File: config.mk
export PLATFORM = ihp-sg13g2
export DESIGN_NAME = i_type_alu_flat
export DESIGN_NICKNAME = d
export VERILOG_FILES = /design/src/rtl/i_type_alu_if.sv /design/src/rtl/i_type_alu.sv /design/src/flat_wrapper.sv
export SDC_FILE = /design/constraint.sdc
export NUM_CORES = 1
export LEC_CHECK = 0
export ABC_AREA = 1
export BUFFER_PORTS_ARGS = -buffer_cell sg13g2_buf_2
export CORE_ASPECT_RATIO = 0.9
export CORE_MARGIN = 30
export CORE_UTILIZATION = 57
export DETAILED_ROUTE_END_ITERATION = 8
export PLACE_DENSITY = 0.92
export SYNTH_ARGS = -nofsm -noshare
export SYNTH_HDL_FRONTEND = slang
export SYNTH_SLANG_ARGS = --single-unit
File: constraint.sdc
create_clock -name clk -period 3.76 [get_ports clk]
set_clock_uncertainty 0.2 [all_clocks]
set_input_delay 0.752 -clock clk [delete_from_list [all_inputs] [get_ports clk]]
set_output_delay 0.752 -clock clk [all_outputs]
set_load 0.005 [all_outputs]
File: src/rtl/i_type_alu_if.sv
// Instr_IO: bundles the instruction, operands and results exchanged with the
// RV32I OP-IMM execute unit. The I_type_io_ports modport is the execute unit's
// (slave) view; the master modport is the view of whoever drives operands.
interface Instr_IO;
  logic [31:0] idata;
  logic [31:0] iaddr;
  logic [31:0] imm;
  logic [31:0] rv1;
  logic [31:0] rv2;
  logic [31:0] regdata_I;
  logic        valid_I;
  logic        illegal_I;
  logic [31:0] regdata_q;
  logic [31:0] iaddr_q;
  logic        valid_q;

  modport I_type_io_ports (
    input  idata, iaddr, imm, rv1, rv2,
    output regdata_I, valid_I, illegal_I, regdata_q, iaddr_q, valid_q
  );

  modport master (
    output idata, iaddr, imm, rv1, rv2,
    input  regdata_I, valid_I, illegal_I, regdata_q, iaddr_q, valid_q
  );
endinterface

File: src/rtl/i_type_alu.sv
// i_type_alu: RV32I OP-IMM execute unit (ADDI..SRAI).
// The write-back data is purely combinational so the single-cycle core can
// retire in the same cycle; a one-cycle registered copy of the result, PC and
// valid flag is kept for trace/debug only.
module i_type_alu #(
  parameter int         XLEN         = 32,
  parameter logic [6:0] OPCODE_OPIMM = 7'b0010011
) (
  input logic              clk,
  input logic              reset,
  Instr_IO.I_type_io_ports io
);

  logic [2:0]      funct3;
  logic [6:0]      funct7;
  logic [4:0]      shamt;
  logic            isOpImm;
  logic            badShift;
  logic [XLEN-1:0] resultD;
  logic            unusedBits;

  // Only funct3, instruction bit 30 and the low five immediate bits steer the
  // datapath, so opcode/funct7 garbage can never disturb the result.
  assign funct3 = io.idata[14:12];
  assign funct7 = io.idata[31:25];
  assign shamt  = io.imm[4:0];

  // rs2 and the rd/rs1 register fields are decoded elsewhere in the core.
  assign unusedBits = ^{io.rv2, io.idata[24:15], io.idata[11:7]};

  // Result mux: one arithmetic/logic operation per funct3, bit 30 picks SRA vs SRL.
  always_comb begin
    resultD = '0;
    case (funct3)
      3'b000: resultD = io.rv1 + io.imm;
      3'b010: resultD = {{(XLEN-1){1'b0}}, ($signed(io.rv1) < $signed(io.imm))};
      3'b011: resultD = {{(XLEN-1){1'b0}}, (io.rv1 < io.imm)};
      3'b100: resultD = io.rv1 ^ io.imm;
      3'b110: resultD = io.rv1 | io.imm;
      3'b111: resultD = io.rv1 & io.imm;
      3'b001: resultD = io.rv1 << shamt;
      3'b101: begin
        if (io.idata[30]) begin
          resultD = $unsigned($signed(io.rv1) >>> shamt);
        end else begin
          resultD = io.rv1 >> shamt;
        end
      end
      default: resultD = '0;
    endcase
  end

  // Legality: only the shift encodings constrain funct7; everything else in
  // the OP-IMM space is legal regardless of the upper instruction bits.
  always_comb begin
    isOpImm  = (io.idata[6:0] == OPCODE_OPIMM);
    badShift = 1'b0;
    if (funct3 == 3'b001) begin
      badShift = (funct7 != 7'b0000000);
    end else if (funct3 == 3'b101) begin
      badShift = (funct7 != 7'b0000000) && (funct7 != 7'b0100000);
    end
  end

  assign io.regdata_I = resultD;
  assign io.illegal_I = isOpImm && badShift;
  assign io.valid_I   = isOpImm && !badShift;

  // Trace register: captures result, PC and validity one cycle later; reset
  // clears only these copies, never the combinational outputs.
  always_ff @(posedge clk) begin
    if (reset) begin
      io.regdata_q <= '0;
      io.iaddr_q   <= '0;
      io.valid_q   <= 1'b0;
    end else begin
      io.regdata_q <= io.regdata_I;
      io.iaddr_q   <= io.iaddr;
      io.valid_q   <= io.valid_I;
    end
  end

endmodule

File: src/flat_wrapper.sv
// flat-port wrapper written by rule: the top's interface ports become plain ports
module i_type_alu_flat 
#(
  parameter int         XLEN         = 32,
  parameter logic [6:0] OPCODE_OPIMM = 7'b0010011
)
  (clk, reset, io_idata, io_iaddr, io_imm, io_rv1, io_rv2, io_regdata_I, io_valid_I, io_illegal_I, io_regdata_q, io_iaddr_q, io_valid_q);
  Instr_IO io_i ();
  input logic clk;
  input logic reset;
  input wire logic [$bits(io_i.idata)-1:0] io_idata;
  input wire logic [$bits(io_i.iaddr)-1:0] io_iaddr;
  input wire logic [$bits(io_i.imm)-1:0] io_imm;
  input wire logic [$bits(io_i.rv1)-1:0] io_rv1;
  input wire logic [$bits(io_i.rv2)-1:0] io_rv2;
  output wire logic [$bits(io_i.regdata_I)-1:0] io_regdata_I;
  output wire logic [$bits(io_i.valid_I)-1:0] io_valid_I;
  output wire logic [$bits(io_i.illegal_I)-1:0] io_illegal_I;
  output wire logic [$bits(io_i.regdata_q)-1:0] io_regdata_q;
  output wire logic [$bits(io_i.iaddr_q)-1:0] io_iaddr_q;
  output wire logic [$bits(io_i.valid_q)-1:0] io_valid_q;
  assign io_i.idata = io_idata;
  assign io_i.iaddr = io_iaddr;
  assign io_i.imm = io_imm;
  assign io_i.rv1 = io_rv1;
  assign io_i.rv2 = io_rv2;
  assign io_regdata_I = io_i.regdata_I;
  assign io_valid_I = io_i.valid_I;
  assign io_illegal_I = io_i.illegal_I;
  assign io_regdata_q = io_i.regdata_q;
  assign io_iaddr_q = io_i.iaddr_q;
  assign io_valid_q = io_i.valid_q;
  i_type_alu #(.XLEN(XLEN), .OPCODE_OPIMM(OPCODE_OPIMM)) u_core (.clk(clk), .reset(reset), .io(io_i));
endmodule
==> Implementation_results.wiki, run 1 <==
{| class="wikitable"
! Metric !! Value
|-
| Deepest clock path buffer count || 2
|-
| Maximum vdd ir drop || 4.76 mV
|-
| Area of combinational cells with multiple inputs || 10500 um^2
|-
| Metal4 wirelength from detailed routing || 10400 um
|-
| Residual DRC count || 0
|-
| Largest area contributor in the synthesized netlist || dfrbpq_1
|-
| Leakage power || 522 nW
|-
| 1st-iter DRT viols || 1848
|-
| Pre-CTS setup slack || -276 ps
|-
| Crit path DAT || 3490 ps
|-
| Area used by sequential logic in the layout || 3180 um^2
|-
| Synthesized area divided by synthesized cell count || 10.4 um^2
|-
| Total number of nets in the final design || 2239
|-
| Quantity of I/O buffers inserted on ports || 213
|-
| DIE AREA || 50600 um^2
|-
| Die extent in x || 234 um
|-
| Crit path max fanout || 3
|-
| Critical path type || primary input to output port
|-
| Endpoint kind of the worst setup timing path || output port
|-
| Hold Buf Count CTS || 0
|-
| Number of sinks on the clock net || 65
|-
| Largest cells by area after synthesis || dfrbpq_1 21%, nand2_1 14%, a21oi_1 13%
|-
| Unrepaired setup endpoints after global routing || yes
|-
| Cell count after synthesis || 1485
|-
| Most used cell, CP || nand2_2
|-
| Setup slack after layout || -686 ps
|-
| Sum of negative setup slack || -10200 ps
|-
| Top cell type's share of synthesized area || 20.6%
|-
| Number of inserted diodes || 0
|-
| Pins over their fanout limit || 1
|-
| Hold Worst Slack || 391 ps
|-
| Cell at the slowest stage of the critical path || nand3_1
|-
| Layout fillers || 1168
|-
| Portion of the clock cycle consumed by the worst path in the final layout || 118%
|-
| Most common cell in the synthesized netlist || nand2_1
|-
| Sequential-to-total area share from yosys stat || 20.6%
|-
| H-tree level count || 4
|-
| Type of origin of the critical path || primary input
|-
| Yosys warning total || 1
|-
| Global-route wire length before repair || 90100 um
|-
| Fmax || 225 MHz
|-
| Number of pins with negative max-slew slack in the final report || 0
|-
| Distinct cell type count of the synthesized netlist || 33
|-
| Period minus WS final || 4450 ps
|-
| Number of core rows || 41
|-
| Clock root buffer || buf_8
|-
| Post-synth design cell area || 15500 um^2
|-
| Actual slew at the worst max-slew pin || 515 ps
|-
| Via count of the first global-routing pass || 12700
|-
| Count of final hold-check violations || 0
|-
| Worst min-delay path class || primary input to flip-flop
|-
| Sum of Metal3 wire segment lengths after detailed routing || 25200 um
|-
| Area of the placeable core || 26900 um^2
|-
| Routed wire length per instance || 29.3 um
|-
| Top post-synthesis cells by count || 291 x nand2_1, 225 x a21oi_1, 173 x inv_1, 163 x nor2_1, 108 x o21ai_1
|-
| Share of layout cells above drive strength 1 || 17.1%
|-
| Max-cap check violation count || 0
|-
| CTS clock-pin slew for the worst setup and hold paths || 30 ps
|-
| DIE HEIGHT || 216 um
|-
| Power per standard cell area || 135 nW/um^2
|-
| Rel. slew slack || 79.5%
|-
| Metal2 Wirelength || 24600 um
|-
| Most used flip-flop cell after synthesis || dfrbpq_1
|-
| Well tap count || 0
|-
| Largest net degree at the start of global routing || 17
|-
| Outcome || finished, violations left
|-
| Total routing resource utilization after global routing || 15.5%
|-
| Failing checks || max-fanout violations, negative setup slack
|-
| Via-per-instance ratio || 6.62
|-
| Area growth from synthesis to layout || 36.0%
|-
| Final WL || 61200 um
|-
| Final estimated routing congestion in global placement || 0.647
|-
| Cts bufs inserted || 17
|-
| # IOs || 261
|-
| Via Count || 13800
|-
| Clock tree from TritonCTS || built
|-
| Number of synthesized register bits || 65
|-
| Effective utilization at floorplan || 57.7%
|-
| Setup Viol. Count Final || 23
|-
| Residual antenna-violating net count after detailed routing || 0
|-
| First-pass detailed-route iteration total || 6
|-
| Longest individual stage delay on the worst path || 170 ps
|-
| Total congestion overflow after global routing || 0
|-
| Placed wire-length estimate || 42900 um
|-
| Antenna violations before repair || 0
|-
| Required time worst endpoint || 2810 ps
|}
==> power breakdown <==
part	internal [W]	switching (W)	total (W)
Sequential	0.000986	0.00000742	0.000993
Clock	0.000650	0.000303	0.000953
Combinational	0.000351	0.000538	0.000890
==> path summary, 6_finish.rpt <==
| kind | depth (start not counted) | slack [ps] | end | start |
|---|---|---|---|---|
| worst max-delay path | 34 | -690 | io_regdata_I[31] | io_rv1[1] |
| worst min-delay path | 2 | 390 | u_core.io.iaddr_q[30] | io_iaddr[30] |
==> stage by stage <==
step / area [um^2] / cells / util, % / power (W)
after floorplan: 16000 / 1549 / - / 0.00144
after global placement: 18300 / 1857 / 68.2 / 0.00169
after detailed placement: 18300 / 1857 / 68.2 / 0.00171
after CTS: 21300 / 2169 / 79.4 / 0.00275
after global routing: 21100 / 2090 / 78.4 / 0.00295
final: 21100 / 2090 / 78.4 / 0.00284
==> repair_timing <==
action | 4_1_cts | 5_1_grt
setup buffers | 288 | 32
pin swaps | 12 | 22
setup endpoints to repair | 15 | 35
resized for setup | 27 | 64
==> flip-flops by register name, summed over array words and instances (netlist names) <==
| register | cells |
|---|---|
| u_core.io.iaddr_q | 32 |
| u_core.io.regdata_q | 32 |
| u_core.io.valid_q | 1 |
==> placed cells by master (no fill, tap or decap) <==
cell,count
buf_1,351
nand2_1,276
buf_2,240
a21oi_1,211
inv_1,187
nor2_1,161
o21ai_1,108
dfrbpq_1,65
tiehi,65
nand3_1,57
nand2_2,50
nor2b_1,42
a22oi_1,35
nand2b_1,33
a221oi_1,30
mux2_1,24
nor3_1,20
buf_16,17
a21oi_2,16
a21o_1,15
nor4_1,14
buf_8,14
xnor2_1,10
nand4_1,10
nand3b_1,8
and2_1,6
nor2_2,5
xor2_1,4
inv_4,3
nand2b_2,3
nor4_2,3
inv_2,2
nor3_2,2
buf_4,2
or2_1,1
==> critical path, delay by kind of cell <==
family	cells	cell delay, ps
xor gates and xnor gates	2	230
buffers and inverters	4	320
and+or+nand+nor	28	2180
==> kinds of logic (layout without fill, tap and decap cells) <==
logic type	count (synthesis)	count (layout)	share of synthesized area (%)
AND/OR/NAND/NOR	691	691	36.2
multiplexers	24	24	2.81
other	1	65	0.0469
buffers and inverters	275	816	12.9
flip-flops	65	65	20.6
AO/OA/AOI/OAI	415	415	26.2
XOR/XNOR	14	14	1.31
==> layout make-up <==
type | count | area share [%]
tie | 65 | 2.24
clock inverter | 15 | 0.388
inverter | 177 | 4.67
sequential | 65 | 15.1
timing repair buffer | 607 | 24.2
multi-input combinational | 1144 | 49.8
clock buffer | 17 | 3.56
==> per-layer routing <==
| layer | part of all wire [%] | global-route usage [%] |
|---|---|---|
| Metal2 | 40 | 36.9 |
| Metal3 | 41 | 23.1 |
| Metal5 | 1.6 | 0.212 |
| Metal4 | 17 | 3.44 |
Power figures use the tool's default switching activity.
==> inputs of run 2 (changes only) <==
ABC_AREA = not set   (was 1)
CORE_UTILIZATION = 59   (was 57)
PLACE_DENSITY = 0.93   (was 0.92)
==> Implementation_results.wiki, run 2 <==
{| class="wikitable"
! Metric !! Value
|-
| Effective utilization at floorplan || 59.7%
|-
| DIE HEIGHT || 228 um
|-
| Placed wire-length estimate || 48500 um
|-
| Required time worst endpoint || 2810 ps
|-
| Total number of nets in the final design || 1914
|-
| DIE AREA || 56200 um^2
|-
| Count of final hold-check violations || 0
|-
| Setup Viol. Count Final || 0
|-
| Rel. slew slack || 84.7%
|-
| Sum of negative setup slack || 0 ps
|-
| H-tree level count || 4
|-
| Count of instances resized after the clock tree is built || 0
|-
| Number of pins with negative max-slew slack in the final report || 0
|-
| Most used flip-flop cell after synthesis || dfrbpq_1
|-
| Yosys warning total || 1
|-
| 1st-iter DRT viols || 1444
|-
| Cell count after synthesis || 1457
|-
| Quantity of I/O buffers inserted on ports || 213
|-
| Deepest clock path buffer count || 2
|-
| Largest cells by area after synthesis || dfrbpq_1 17%, mux2_1 12%, mux4_1 9.9%
|-
| Pins over their fanout limit || 1
|-
| Cts bufs inserted || 17
|-
| Post-CTS setup repair buffer count || 0
|-
| Outcome || finished, violations left
|-
| Cell depth of the worst hold path || 2
|-
| Share of layout cells above drive strength 1 || 14.2%
|-
| Clock tree from TritonCTS || built
|-
| Number of core rows || 44
|-
| Leading registers by flop count || u_core.io.iaddr_q (32), u_core.io.regdata_q (32), u_core.io.valid_q (1)
|-
| Routed wire length per instance || 33.3 um
|-
| Final estimated routing congestion in global placement || 0.669
|-
| Total routing resource utilization after global routing || 13.3%
|-
| Largest net degree at the start of global routing || 17
|-
| Leakage power || 727 nW
|-
| Largest area contributor in the synthesized netlist || dfrbpq_1
|-
| Crit path DAT || 2710 ps
|-
| Clock root buffer || buf_8
|-
| Number of inserted diodes || 0
|-
| Top post-synthesis cells by count || 158 x o21ai_1, 138 x buf_1, 123 x nor2_1, 119 x mux2_1, 117 x nand2_1
|-
| Via Count || 12800
|-
| Residual antenna-violating net count after detailed routing || 0
|-
| Hold Buf Count CTS || 0
|-
| Distinct cell type count of the synthesized netlist || 35
|-
| Maximum vdd ir drop || 12.0 mV
|-
| Most frequent cells in the layout || 226 x buf_2, 186 x buf_1, 158 x o21ai_1
|-
| Most common cell in the synthesized netlist || o21ai_1
|-
| Top cell type's share of synthesized area || 17.2%
|-
| CTS clock-pin slew for the worst setup and hold paths || 30 ps
|-
| Total congestion overflow after global routing || 0
|-
| Number of synthesized register bits || 65
|-
| Number of sinks on the clock net || 65
|-
| Area of the placeable core || 31000 um^2
|-
| Critical path type || primary input to output port
|-
| Crit path max fanout || 8
|-
| Type of origin of the critical path || primary input
|-
| Endpoint kind of the worst setup timing path || output port
|-
| Period minus WS final || 3670 ps
|-
| First-pass detailed-route iteration total || 5
|-
| Worst min-delay path class || primary input to flip-flop
|-
| Power per standard cell area || 135 nW/um^2
|-
| Antenna violations before repair || 0
|-
| # IOs || 261
|-
| Actual slew at the worst max-slew pin || 383 ps
|-
| Final WL || 58800 um
|-
| Portion of the clock cycle consumed by the worst path in the final layout || 97.5%
|-
| Post-synth design cell area || 18500 um^2
|-
| Residual DRC count || 0
|-
| Failing checks || max-fanout violations
|-
| Synthesized area divided by synthesized cell count || 12.7 um^2
|-
| Most common library cell in the layout ignoring fill and taps || buf_2
|-
| Sequential-to-total area share from yosys stat || 17.2%
|-
| Unrepaired setup endpoints after global routing || no
|-
| Via-per-instance ratio || 7.23
|-
| Hold Worst Slack || 388 ps
|-
| Instance count after placement with tap cells included || 1733
|-
| Area growth from synthesis to layout || 16.2%
|-
| Well tap count || 0
|-
| Max-cap check violation count || 0
|-
| Fin util || 69.4%
|-
| Global-route wire length before repair || 85800 um
|-
| Final std cells w/o fill || 1765
|-
| Via count of the first global-routing pass || 11600
|-
| Die extent in x || 247 um
|-
| Fmax || 273 MHz
|}
-- run 2: cell types whose count changed in the layout (fill, tap and decap cells not counted), moves of 48 or more --
| cell | change |
|---|---|
| buf_1 | -165 |
| nand2_1 | -159 |
| inv_1 | -129 |
| a21oi_1 | -114 |
| mux2_1 | +95 |
| nand2_2 | -50 |
| o21ai_1 | +50 |
| mux4_1 | +48 |
-- run 2: cell families after synthesis --
logic type	Yosys count	synth area share, %
AOI/OAI and AO/OA	383	21.3
xor gates and xnor gates	44	3.46
buffers and inverters	246	10.7
DFF	65	17.2
muxes	167	21.6
other	1	0.0393
and+or+nand+nor	551	25.7
-- run 2: final cells by class --
type	count	area [um^2]
clock buffers	17	749
tie cells	65	472
repair buffers	415	3440
flip-flops and latches	65	3180
clock inverters	15	81.6
inverters	43	234
multi-input cells	1145	13300
fillers	1553	9490
-- run 2: where the power goes --
group / internal (W) / switching [W]
combinational: 0.000416 / 0.000565
sequential: 0.000985 / 0.00000717
clock: 0.000650 / 0.000284
-- run 2: path summary, 6_finish.rpt --
path / start / end / slack [ps]
max: io_imm[1] / io_regdata_I[9] / 90
min: io_iaddr[16] / u_core.io.iaddr_q[16] / 390
-- run 2: per-stage QoR --
step / power, W / cell area [um^2] / setup slack (ps)
after global placement: 0.00191 / 20700 / 200
after global routing: 0.00302 / 21500 / 2.24
after detailed placement: 0.00194 / 20700 / 160
after CTS: 0.00289 / 21500 / 148
after floorplan: 0.00165 / 18900 / 670
final: 0.00291 / 21500 / 94.3
-- run 2: critical path, stage by stage --
cell	delay (ps)
buf_2	140
buf_2	160
buf_1	230
mux4_1	240
mux2_1	170
mux2_1	130
nand2_1	40
o21ai_1	120
a221oi_1	190
nor2_1	60
a221oi_1	190
buf_1	170
inv_1	40
buf_2	80
-- run 2: routing by layer --
metal | share of wire [%] | vias up | wire length [um] | global-route usage, %
Metal1 | - | 5761 | - | -
Metal2 | 42 | 5698 | 24400 | 32.0
Metal3 | 45 | 1242 | 26300 | 21.1
Metal4 | 13 | 67 | 7610 | 1.52
Metal5 | 0.84 | - | 493 | 0.0609
==> inputs of run 3 (changes only) <==
ABC_AREA = 1   (was not set)
CORE_UTILIZATION = 57   (was 59)
PLACE_DENSITY = 0.92   (was 0.93)
RECOVER_POWER = 50   (was not set)
==> Implementation_results.wiki, run 3 (synthesis gave the netlist of run 1 again) <==
{| class="wikitable"
! Metric !! Value
|-
| Number of inserted diodes || 0
|-
| Metal4 wirelength from detailed routing || 10200 um
|-
| Rel. slew slack || 79.4%
|-
| Clock tree from TritonCTS || built
|-
| Placed wire-length estimate || 42900 um
|-
| DIE AREA || 50600 um^2
|-
| Via-per-instance ratio || 6.66
|-
| Bufs and invs on worst path || 4
|-
| Cell family contributing the most delay on the critical path || simple AND/OR/NAND/NOR gates
|-
| Global-route wire length before repair || 90100 um
|-
| Failing checks || max-fanout violations, negative setup slack
|-
| Outcome || finished, violations left
|-
| Cell at the slowest stage of the critical path || nand3_1
|-
| Critical path type || primary input to output port
|-
| Largest net degree at the start of global routing || 17
|-
| Most frequent cells in the layout || 389 x buf_1, 276 x nand2_1, 211 x a21oi_1
|-
| Die extent in x || 234 um
|-
| Total number of nets in the final design || 2239
|-
| Count of final hold-check violations || 0
|-
| Clock root buffer || buf_8
|-
| Worst min-delay path class || primary input to flip-flop
|-
| Number of core rows || 41
|-
| Sum of negative setup slack || -10320 ps
|-
| Pins over their fanout limit || 1
|-
| Metal2 Wirelength || 24700 um
|-
| Endpoint kind of the worst setup timing path || output port
|-
| Power, Total || 0.00283 W
|-
| Unrepaired setup endpoints after global routing || yes
|-
| Total congestion overflow after global routing || 0
|-
| Type of origin of the critical path || primary input
|-
| First-pass detailed-route iteration total || 9
|-
| Longest individual stage delay on the worst path || 170 ps
|-
| Total routing resource utilization after global routing || 15.5%
|-
| Setup slack after layout || -696 ps
|-
| Deepest clock path buffer count || 2
|-
| Via count of the first global-routing pass || 12700
|-
| Portion of the clock cycle consumed by the worst path in the final layout || 119%
|-
| Effective utilization at floorplan || 57.7%
|-
| Most common library cell in the layout ignoring fill and taps || buf_1
|-
| Crit path DAT || 3500 ps
|-
| CTS clock-pin slew for the worst setup and hold paths || 30 ps
|-
| Pre-CTS setup slack || -276 ps
|-
| Via Count || 13900
|-
| DIE HEIGHT || 216 um
|-
| Cts bufs inserted || 17
|-
| Final instance area || 21000 um^2
|-
| Share of layout cells above drive strength 1 || 15.3%
|-
| Max-cap check violation count || 0
|-
| Final estimated routing congestion in global placement || 0.647
|-
| 1st-iter DRT viols || 1881
|-
| Routed wire length per instance || 29.3 um
|-
| Leading registers by flop count || u_core.io.iaddr_q (32), u_core.io.regdata_q (32), u_core.io.valid_q (1)
|-
| Leakage power || 519 nW
|-
| Area of the placeable core || 26900 um^2
|-
| Highest metal layer used by the detailed router || Metal5
|-
| Quantity of I/O buffers inserted on ports || 213
|-
| Power per standard cell area || 135 nW/um^2
|-
| Total placed instance area || 18300 um^2
|-
| Crit path max fanout || 3
|-
| Setup Viol. Count Final || 23
|-
| H-tree level count || 4
|-
| Number of pins with negative max-slew slack in the final report || 0
|-
| # IOs || 261
|-
| Actual slew at the worst max-slew pin || 516 ps
|-
| Most used cell, CP || nand2_2
|-
| Maximum vdd ir drop || 4.78 mV
|-
| Required time worst endpoint || 2810 ps
|-
| Fmax || 224 MHz
|-
| Final WL || 61100 um
|-
| Area growth from synthesis to layout || 35.5%
|-
| Number of sinks on the clock net || 65
|-
| Period minus WS final || 4460 ps
|-
| Residual DRC count || 0
|-
| Well tap count || 0
|-
| Residual antenna-violating net count after detailed routing || 0
|-
| Antenna violations before repair || 0
|-
| Sum of Metal3 wire segment lengths after detailed routing || 25000 um
|}
## run 3: final timing paths
kind         start               endpoint  slack (ps)  depth (start not counted)
max      io_rv1[1]       io_regdata_I[31]        -700                         34
min   io_iaddr[30]  u_core.io.iaddr_q[30]         390                          2
## run 3: metal layers
layer / track usage, % / vias up
Metal1: - / 6101
Metal2: 36.9 / 6073
Metal3: 23.1 / 1591
Metal4: 3.44 / 148
Metal5: 0.212 / -
## run 3: where the power goes
part	total, W	switching (W)	internal, W
logic	0.000885	0.000538	0.000347
clock network	0.000954	0.000304	0.000650
registers	0.000993	0.00000714	0.000986
total	0.00283	0.000849	0.00198
## run 3: area by class of cell
cell class,instances,area [um^2]
clock buffer,17,749
multi-input combinational,1144,10500
inverter,177,983
fill,1190,5860
timing repair buffer,607,5040
tie,65,472
sequential,65,3180
clock inverter,15,81.6
## run 3: through the flow
stage | hold WS (ps) | utilization, % | std cells
after floorplan | 642 | - | 1549
after global placement | 705 | 68.2 | 1857
after detailed placement | 706 | 68.2 | 1857
after CTS | 371 | 79.4 | 2169
after global routing | 309 | 78.2 | 2090
final | 393 | 78.2 | 2090
## run 3: timing repair
action / CTS / global route
gates cloned: 0 / 0
setup buffers: 288 / 32
hold buffers: 0 / 0
gates resized for setup: 27 / 64
pin swaps: 12 / 22
setup endpoints to repair: 15 / 35
